$ cat src/rtl/edge_mon_pkg.sv
// rtl/edge_mon_pkg.sv - shared types and helpers for the edge event monitor
package edge_mon_pkg;

  // Which detected edges are queued as events
  typedef enum logic [1:0] {
    SEL_NONE = 2'b00,
    SEL_POS  = 2'b01,
    SEL_NEG  = 2'b10,
    SEL_BOTH = 2'b11
  } edge_sel_e;

  // Widest timestamp any instance may use; narrower TS_W values are zero-extended
  localparam int TS_MAX_W = 32;

  typedef struct packed {
    logic                rising;
    logic [TS_MAX_W-1:0] ts;
  } edge_evt_t;

  // True when a detected edge is one the selector asks to keep
  function automatic logic sel_match(edge_sel_e sel, logic rise, logic fall);
    logic m;
    case (sel)
      SEL_POS:  m = rise;
      SEL_NEG:  m = fall;
      SEL_BOTH: m = rise | fall;
      default:  m = 1'b0;
    endcase
    return m;
  endfunction

endpackage

$ cat src/rtl/edge_event_monitor_if.sv
// rtl/edge_event_monitor_if.sv - event stream handshake between monitor and consumer
// Signals: evt_valid (head present), evt_ready (consumer accepts head),
//          evt_ts (head timestamp), evt_rising (head polarity, 1 = rising).
// master: the monitor driving events; slave: the consumer.
interface edge_event_monitor_if #(
  parameter int TS_W = 16
);
  logic            evt_valid;
  logic            evt_ready;
  logic [TS_W-1:0] evt_ts;
  logic            evt_rising;

  modport master (output evt_valid, output evt_ts, output evt_rising, input evt_ready);
  modport slave  (input evt_valid, input evt_ts, input evt_rising, output evt_ready);
endinterface

$ cat src/rtl/edge_event_fifo.sv
// rtl/edge_event_fifo.sv - small synchronous FIFO holding queued edge events
// Ports: clk, rst (async, active high); push/push_data write the tail when room
// (or when a pop frees a slot the same cycle); pop removes the head when non-empty;
// full/empty status; pop_data shows the head entry.
module edge_event_fifo #(
  parameter int WIDTH = 33,
  parameter int DEPTH = 4
) (
  input  logic             clk,
  input  logic             rst,
  input  logic             push,
  input  logic [WIDTH-1:0] push_data,
  input  logic             pop,
  output logic             full,
  output logic             empty,
  output logic [WIDTH-1:0] pop_data
);
  localparam int AW = $clog2(DEPTH);

  // Pointers carry one extra bit so full and empty are distinguishable
  logic [AW:0]      wr_ptr_q, wr_ptr_d;
  logic [AW:0]      rd_ptr_q, rd_ptr_d;
  logic [WIDTH-1:0] mem_q [DEPTH];
  logic             do_push, do_pop;

  assign empty    = (wr_ptr_q == rd_ptr_q);
  assign full     = (wr_ptr_q[AW] != rd_ptr_q[AW]) &&
                    (wr_ptr_q[AW-1:0] == rd_ptr_q[AW-1:0]);
  assign do_pop   = pop && !empty;
  // A pop in the same cycle frees the slot, so a full FIFO still accepts
  assign do_push  = push && (!full || do_pop);
  assign pop_data = mem_q[rd_ptr_q[AW-1:0]];

  always_comb begin
    wr_ptr_d = wr_ptr_q;
    rd_ptr_d = rd_ptr_q;
    if (do_push) wr_ptr_d = wr_ptr_q + 1'b1;
    if (do_pop)  rd_ptr_d = rd_ptr_q + 1'b1;
  end

  always_ff @(posedge clk or posedge rst) begin
    if (rst) begin
      wr_ptr_q <= '0;
      rd_ptr_q <= '0;
    end else begin
      wr_ptr_q <= wr_ptr_d;
      rd_ptr_q <= rd_ptr_d;
    end
  end

  // Storage needs no reset: the head is only observed while non-empty
  always_ff @(posedge clk) begin
    if (do_push) mem_q[wr_ptr_q[AW-1:0]] <= push_data;
  end
endmodule

$ cat src/rtl/edge_event_monitor.sv
// rtl/edge_event_monitor.sv - synchronizes a signal, strobes its edges and queues timestamped events
// Ports: clk, rst (async, active high); sig_in asynchronous input; edge_sel picks
// queued edges; pos_pulse/neg_pulse/any_pulse one-cycle edge strobes; evt event
// stream (master side); overflow sticky drop flag, cleared by clr_overflow.
module edge_event_monitor
  import edge_mon_pkg::*;
#(
  parameter int SYNC_STAGES = 2,
  parameter int TS_W        = 16,
  parameter int DEPTH       = 4
) (
  input  logic                 clk,
  input  logic                 rst,
  input  logic                 sig_in,
  input  edge_sel_e            edge_sel,
  output logic                 pos_pulse,
  output logic                 neg_pulse,
  output logic                 any_pulse,
  edge_event_monitor_if.master evt,
  output logic                 overflow,
  input  logic                 clr_overflow
);
  logic [SYNC_STAGES-1:0] sync_q;
  // Tracks which sync stages hold real samples rather than reset zeros
  logic [SYNC_STAGES-1:0] vld_q;
  logic                   prev_q;
  logic                   primed_q;
  logic                   pos_q, neg_q;
  logic                   overflow_q, overflow_d;
  logic [TS_W-1:0]        ts_q;

  logic                   rise_d, fall_d;
  logic                   push_req, pop;
  logic                   fifo_full, fifo_empty;
  edge_evt_t              evt_d, head;

  // prev only compares against the sync output once it holds a real sample,
  // so a high input at reset release is not mistaken for a rising edge
  assign rise_d = primed_q &&  sync_q[SYNC_STAGES-1] && !prev_q;
  assign fall_d = primed_q && !sync_q[SYNC_STAGES-1] &&  prev_q;

  assign push_req = sel_match(edge_sel, rise_d, fall_d);
  assign pop      = evt.evt_ready && !fifo_empty;

  always_comb begin
    evt_d        = '0;
    evt_d.rising = rise_d;
    evt_d.ts     = TS_MAX_W'(ts_q);
  end

  always_comb begin
    overflow_d = overflow_q;
    if (push_req && fifo_full && !pop) overflow_d = 1'b1;
    else if (clr_overflow)             overflow_d = 1'b0;
  end

  always_ff @(posedge clk or posedge rst) begin
    if (rst) begin
      sync_q     <= '0;
      vld_q      <= '0;
      prev_q     <= 1'b0;
      primed_q   <= 1'b0;
      pos_q      <= 1'b0;
      neg_q      <= 1'b0;
      ts_q       <= '0;
      overflow_q <= 1'b0;
    end else begin
      sync_q     <= {sync_q[SYNC_STAGES-2:0], sig_in};
      vld_q      <= {vld_q[SYNC_STAGES-2:0], 1'b1};
      prev_q     <= sync_q[SYNC_STAGES-1];
      primed_q   <= vld_q[SYNC_STAGES-1];
      pos_q      <= rise_d;
      neg_q      <= fall_d;
      ts_q       <= ts_q + 1'b1;
      overflow_q <= overflow_d;
    end
  end

  edge_event_fifo #(
    .WIDTH($bits(edge_evt_t)),
    .DEPTH(DEPTH)
  ) u_fifo (
    .clk      (clk),
    .rst      (rst),
    .push     (push_req),
    .push_data(evt_d),
    .pop      (pop),
    .full     (fifo_full),
    .empty    (fifo_empty),
    .pop_data (head)
  );

  assign pos_pulse      = pos_q;
  assign neg_pulse      = neg_q;
  assign any_pulse      = pos_q | neg_q;
  assign overflow       = overflow_q;
  // Head fields are forced to zero while empty so reset and idle read 0
  assign evt.evt_valid  = !fifo_empty;
  assign evt.evt_ts     = fifo_empty ? '0 : TS_W'(head.ts);
  assign evt.evt_rising = !fifo_empty && head.rising;
endmodule

$ cat src/flat_wrapper.sv
// flat-port wrapper written by rule: the top's interface ports become plain ports
module edge_event_monitor_flat import edge_mon_pkg::*;
#(
  parameter int SYNC_STAGES = 2,
  parameter int TS_W        = 16,
  parameter int DEPTH       = 4
)
  (clk, rst, sig_in, edge_sel, pos_pulse, neg_pulse, any_pulse, overflow, clr_overflow, evt_evt_valid, evt_evt_ts, evt_evt_rising, evt_evt_ready);
  edge_event_monitor_if #(.TS_W(TS_W)) evt_i ();
  input  logic clk;
  input  logic rst;
  input  logic sig_in;
  input  edge_sel_e edge_sel;
  output logic pos_pulse;
  output logic neg_pulse;
  output logic any_pulse;
  output logic overflow;
  input  logic clr_overflow;
  output wire logic [$bits(evt_i.evt_valid)-1:0] evt_evt_valid;
  output wire logic [$bits(evt_i.evt_ts)-1:0] evt_evt_ts;
  output wire logic [$bits(evt_i.evt_rising)-1:0] evt_evt_rising;
  input wire logic [$bits(evt_i.evt_ready)-1:0] evt_evt_ready;
  assign evt_evt_valid = evt_i.evt_valid;
  assign evt_evt_ts = evt_i.evt_ts;
  assign evt_evt_rising = evt_i.evt_rising;
  assign evt_i.evt_ready = evt_evt_ready;
  edge_event_monitor #(.SYNC_STAGES(SYNC_STAGES), .TS_W(TS_W), .DEPTH(DEPTH)) u_core (.clk(clk), .rst(rst), .sig_in(sig_in), .edge_sel(edge_sel), .pos_pulse(pos_pulse), .neg_pulse(neg_pulse), .any_pulse(any_pulse), .evt(evt_i), .overflow(overflow), .clr_overflow(clr_overflow));
endmodule
$ cat config.mk
export PLATFORM = asap7
export DESIGN_NAME = edge_event_monitor_flat
export DESIGN_NICKNAME = d
export VERILOG_FILES = /design/src/rtl/edge_mon_pkg.sv /design/src/rtl/edge_event_monitor_if.sv /design/src/rtl/edge_event_fifo.sv /design/src/rtl/edge_event_monitor.sv /design/src/flat_wrapper.sv
export SDC_FILE = /design/constraint.sdc
export NUM_CORES = 1
export LEC_CHECK = 0
export BUFFER_PORTS_ARGS = -buffer_cell BUFx2_ASAP7_75t_R
export CAP_MARGIN = 40
export CORE_MARGIN = 0.5
export CORE_UTILIZATION = 55
export CORNER = TC
export DETAILED_ROUTE_END_ITERATION = 16
export PLACE_DENSITY = 0.77
export SYNTH_ARGS = -nofsm -noshare
export SYNTH_HDL_FRONTEND = slang
export SYNTH_SLANG_ARGS = --single-unit
export TNS_END_PERCENT = 30
$ cat constraint.sdc
# times in ps, capacitances in fF
create_clock -name clk -period 910 [get_ports clk]
set_input_delay 182 -clock clk [delete_from_list [all_inputs] [get_ports clk]]
set_output_delay 182 -clock clk [all_outputs]
set_load 2 [all_outputs]
# Word-level counts from Yosys, hierarchy flattened

Memories as Yosys holds them, arrays and structs flattened.
Cells that the tools add are included.

$add $sub $neg: 3
Reduce and logical (&&, ||, !) cells: 18
Eq/ne operators: 6
Bitwise logic cells: 2
Mux-type cells: 6

Operators by type and width:

| cell                  | number |
|---|---|
| $add 16x1->16 const B | 1 |
| $mux 16               | 1 |
| $logic_and 1x1->1     | 11 |
| $add 3x1->3 const B   | 2 |
| $logic_not 1->1       | 5 |
| $eq 2x2->1 const B    | 2 |
| $mux 1                | 4 |
| $eq 3x3->1            | 1 |
| $pmux 1 s3            | 1 |
| $eq 2x1->1 const B    | 1 |
| $eq 2x2->1            | 1 |
| $or 1x1->1            | 2 |
| $reduce_bool 2->1     | 1 |
| $logic_or 1x1->1      | 1 |
| $ne 1x1->1            | 1 |

Output and inout port bits: 22
Word-level logic and storage cells: 46
Memories: 1
Register bits after elaboration: 31
Memory bits (writable): 68
Bits of input ports: 7

Memories:

| memory              | depth | bits a word | read ports | clocked after Yosys merged registers in | write ports | line                  | RTL |
|---|---|---|---|---|---|---|---|
| u_core.u_fifo.mem_q | 4     | 17          | 1          | 0                                       | 1           | edge_event_fifo.sv:23 | `logic [WIDTH-1:0] mem_q [DEPTH];` |

# Depth between registers and ports, before layout

Word-level depth: 8
Gate-level depth with buffers: 8
Mapped depth without buffers: 5

# By module

Synthesis repeated with hierarchy kept, for this count alone.

Cell total of the unflattened synthesis: 814
Area, all modules: 110.837 µm²

By module, submodules not included:

| module             | instances | sequential area each (µm²) | cells an instance | area each (µm²) |
|---|---|---|---|---|
| edge_event_fifo    | 1         | 40.766                     | 703               | 93.983 |
| edge_event_monitor | 1         | 9.477                      | 111               | 16.854 |

# Worst setup path after synthesis

Ideal clock, no wire load.

Kind: reg-to-output
Start: register u_core.u_fifo.wr_ptr_q[0]
End: output evt_evt_ts[10]
Data arrival time: 234.2 ps
Cell stages (with the launch flop): 6
Path buffers: 2
Data required time: 728.0 ps
Path slack: 493.8 ps
Cells stage by stage: DFFASRHQNx1 -> XOR2x2 -> OR3x1 -> BUFx2 -> BUFx2 -> OA21x2

Word-level cells in the longest chain between the ends: 2

RTL lines:

| item                   | line                     | RTL |
|---|---|---|
| from (decl)            | edge_event_fifo.sv:21    | `logic [AW:0] wr_ptr_q, wr_ptr_d;` |
| from (signal assigned) | edge_event_fifo.sv:46    | `wr_ptr_q <= wr_ptr_d;` |
| $eq 3x3->1             | edge_event_fifo.sv:26    | `assign empty = (wr_ptr_q == rd_ptr_q);` |
| $mux 16                | edge_event_monitor.sv:99 | `assign evt.evt_ts = fifo_empty ? '0 : TS_W'(head.ts);` |
| to (decl)              | flat_wrapper.sv:20       | `output wire logic [$bits(evt_i.evt_ts)-1:0] evt_evt_ts;` |

Every way passes these cells.

# Worst setup path in the final report

Start: register u_core.u_fifo.rd_ptr_q[1]
End: output evt_evt_ts[13]

Word-level cells in the longest chain between the ends: 2
Elaborated cells on any way between the ends: 3
Those cells by class: 1 x eq/ne; 1 x mux; 1 x memory

RTL lines:

| item                                       | line                     | RTL |
|---|---|---|
| from (decl)                                | edge_event_fifo.sv:22    | `logic [AW:0] rd_ptr_q, rd_ptr_d;` |
| from (signal assigned)                     | edge_event_fifo.sv:47    | `rd_ptr_q <= rd_ptr_d;` |
| $mem_v2 4x17 or $eq 3x3->1 (tied branches) | --                       |  |
| $mux 16 (*)                                | edge_event_monitor.sv:99 |  |

Every way passes the cells marked *; elsewhere a longest branch is shown, timed or not.

==> results.json <==
{
  "status": "finished clean",
  "grt-ovfl-total": 0,
  "ys.flop_type": "DFFHQNx1",
  "grt_max_degree": 41,
  "max_freq_mhz": 1719,
  "die_w_um": 12.09,
  "die_h_um": 12.09,
  "criticalPathCategory": "reg -> out",
  "finalHoldViolations": 0,
  "row_count": 40,
  "p_sw_frac": 0.3476,
  "min_path_type": "reg -> reg",
  "ir_worst_vdd_mv": 4.272,
  "worstPathArrival_ps": 400,
  "ios": 29,
  "cts_tree": "built",
  "ys_ff_latch": 99,
  "htreeDepth": 3,
  "crit_fanout": 21,
  "startpoint_type": "flip-flop",
  "vias": 4192,
  "yosysSeqAreaShare": 0.4670,
  "cts.root.buffer_cell": "BUFx4",
  "relSlewSlack": 0.3626,
  "drive_gt1_frac": 0.3582,
  "path_delay_family": "flip-flops",
  "start_util": 0.5684,
  "grt_pass1_wl_mm": 1.868,
  "drt-pass1-iter-count": 4,
  "clk_pin_slew_worst_paths_ps": 28,
  "synthDistinctLibCells": 24,
  "totalWireLength_mm": 1.159,
  "insertion_delay_ps": 66,
  "combPwrFrac": 0.459,
  "leakage_nw": 57.01,
  "area_delta_synth_final_pct": 8.107,
  "fin_nets": 524,
  "cp.depth": 4,
  "layout_common_cells": "DFFHQNx1, AOI21x1, INVx1, AND2x2",
  "critPathLaunch": "u_core.u_fifo.rd_ptr_q[1]",
  "post_dp_cell_area_um2": 71.43,
  "cts_sinks": 99,
  "cts_made_buffers": 9,
  "core_um2": 119.0,
  "rr_worst_depth": 5,
  "yosysWarnings": 1,
  "rr_endpoint": "u_core.u_fifo.mem_q[1][16]",
  "hold_buffers": 0,
  "ant_nets": 0,
  "p_per_area_mw_per_mm2": 8068,
  "fin_crit_ps": 581.7,
  "synthesis.area_um2": 67.62,
  "pwr-share-seq": 0.421,
  "finish.utilization": 0.6145,
  "r2r_start": "u_core.u_fifo.rd_ptr_q[1]",
  "portBuffers": 28,
  "final_area_um2": 73.10,
  "syn_inst": 479,
  "drv_slew": 0,
  "clockPowerShare": 0.120,
  "crit_path_end": "evt_evt_ts[13]",
  "required_ps": 728,
  "antenna_cells": 0,
  "crit_slowest_cell": "DFFASRHQNx1",
  "drtIter0Drc": 91,
  "post-cts-setup-buffers": 0,
  "vias_per_cell": 6.963,
  "setup_tns_ps": 0,
  "internal-power_mw": 0.3847,
  "dp_hpwl_um": 770.7,
  "worst-path-buf-inv": 2,
  "place.gp.congestion": 0.5257,
  "period_share": 0.6392,
  "clockBufferDepth": 2,
  "drc": 0,
  "setup_violations": 0,
  "grt_pass1_vias": 3852,
  "switchingPower_mw": 0.2050,
  "async_flop_share": 0.3131,
  "fin_skew_ps": 4.719,
  "worst_slew_pin_slew_ps": 204.0,
  "end_kind": "output port",
  "grt_usage": 0.1010,
  "crit_path_max_incr_delay_ps": 123,
  "post_drt_wl_per_cell_um": 1.925,
  "rsz0062_at_grt": "no",
  "cts.repair.resized": 0,
  "final_common_cell": "DFFHQNx1",
  "ff2ff_setup_slack_ps": 443,
  "cap_violations": 0,
  "crit_chain": "INVx1 > OA211x2 > OA21x2 > BUFx2",
  "dieArea_um2": 146.1,
  "avgSynthCellArea_um2": 0.1412
}
## worst min-delay path by stage
stage	start	cells after the start	slack, ps	endpoint
2_1_floorplan	u_core.ts_q[0]	0	44	u_core.ts_q[0]
3_3_place_gp	u_core.sync_q[0]	1	47	u_core.sync_q[1]
3_5_place_dp	u_core.vld_q[1]	1	48	u_core.primed_q
4_1_cts	u_core.sync_q[0]	1	45	u_core.sync_q[1]
5_1_grt	u_core.sync_q[0]	1	47	u_core.sync_q[1]
6_report	u_core.sync_q[0]	1	44	u_core.sync_q[1]
## power by group through the flow
stage          clock network [mW]  registers [mW]  logic, mW
6_report                   0.0711           0.248      0.270
3_5_place_dp                    0           0.254      0.272
2_1_floorplan                   0           0.247      0.227
4_1_cts                    0.0715           0.249      0.272
3_3_place_gp                    0           0.253      0.265
5_1_grt                    0.0753           0.252      0.284
## sequential cells by signal, summed over array words and instances (netlist names)
name	flops
u_core.neg_pulse	1
u_core.overflow	1
u_core.pos_pulse	1
u_core.prev_q	1
u_core.primed_q	1
u_core.sync_q	2
u_core.ts_q	16
u_core.u_fifo.mem_q	68
u_core.u_fifo.rd_ptr_q	3
u_core.u_fifo.wr_ptr_q	3
u_core.vld_q	2
## routing by layer
metal  track usage  wire length, µm  vias up
M7               0                0        -
M2          0.2363              438     2328
M6               0                0        0
M5         0.02205               19        0
M1               -                -     1627
M4         0.03381              103       29
M3          0.2040              598      208
## synth_stat cells (all sizes together), types with 3 or more instances
cell	count	area, µm²
DFFHQN	68	19.83
AOI21	65	7.582
INV	51	2.231
AND2	42	3.732
NAND2	38	3.324
OA211	38	4.432
BUF	37	2.770
OA21	34	3.470
DFFASRHQN	31	11.75
AND3	20	1.750
XOR2	13	2.085
OR3	8	0.6998
XNOR2	8	1.283
OAI21	6	0.6998
AO21	5	0.4374
NOR2	4	0.3499
OR4	3	0.3062
## worst register-to-register path: stages (launching register included)
cell and delay (ps):
DFFASRHQNx1 120, XOR2x2 55, OR4x1 49, OA211x2 74, NAND2x1 110, AO21x1 47
## area by class of cell
| cell class | instances | area, µm² |
|---|---|---|
| Fill cell | 607 | 45.87 |
| Sequential cell | 99 | 31.58 |
| Multi-Input combinational cell | 291 | 31.00 |
| Timing Repair Buffer | 33 | 2.887 |
| Tap cell | 80 | 2.333 |
| Inverter | 51 | 2.231 |
| Clock buffer | 15 | 1.604 |
| Tie cell | 32 | 1.400 |
| Clock inverter | 1 | 0.07290 |
## kinds of logic (layout without fill, tap and decap cells)
family          after synthesis  in the layout  synth area share
compound gates              149            149            0.2492
xor+xnor                     21             21           0.04981
buf+inv                      88            100           0.07395
flops                        99             99            0.4670
other cells                   1             32         0.0006468
simple gates                121            121            0.1593
## per-stage QoR
stage          cells  worst slack (ps)  hold WS (ps)  power, mW
2_1_floorplan    510             493.8         44.03     0.4741
3_3_place_gp     583             410.8         47.12     0.5182
3_5_place_dp     586             406.4         48.01     0.5264
4_1_cts          602             330.4         44.87     0.5924
5_1_grt          602             310.2         47.17     0.6111
6_report         602             328.3         44.49     0.5898
Power figures use the tool's default switching activity.
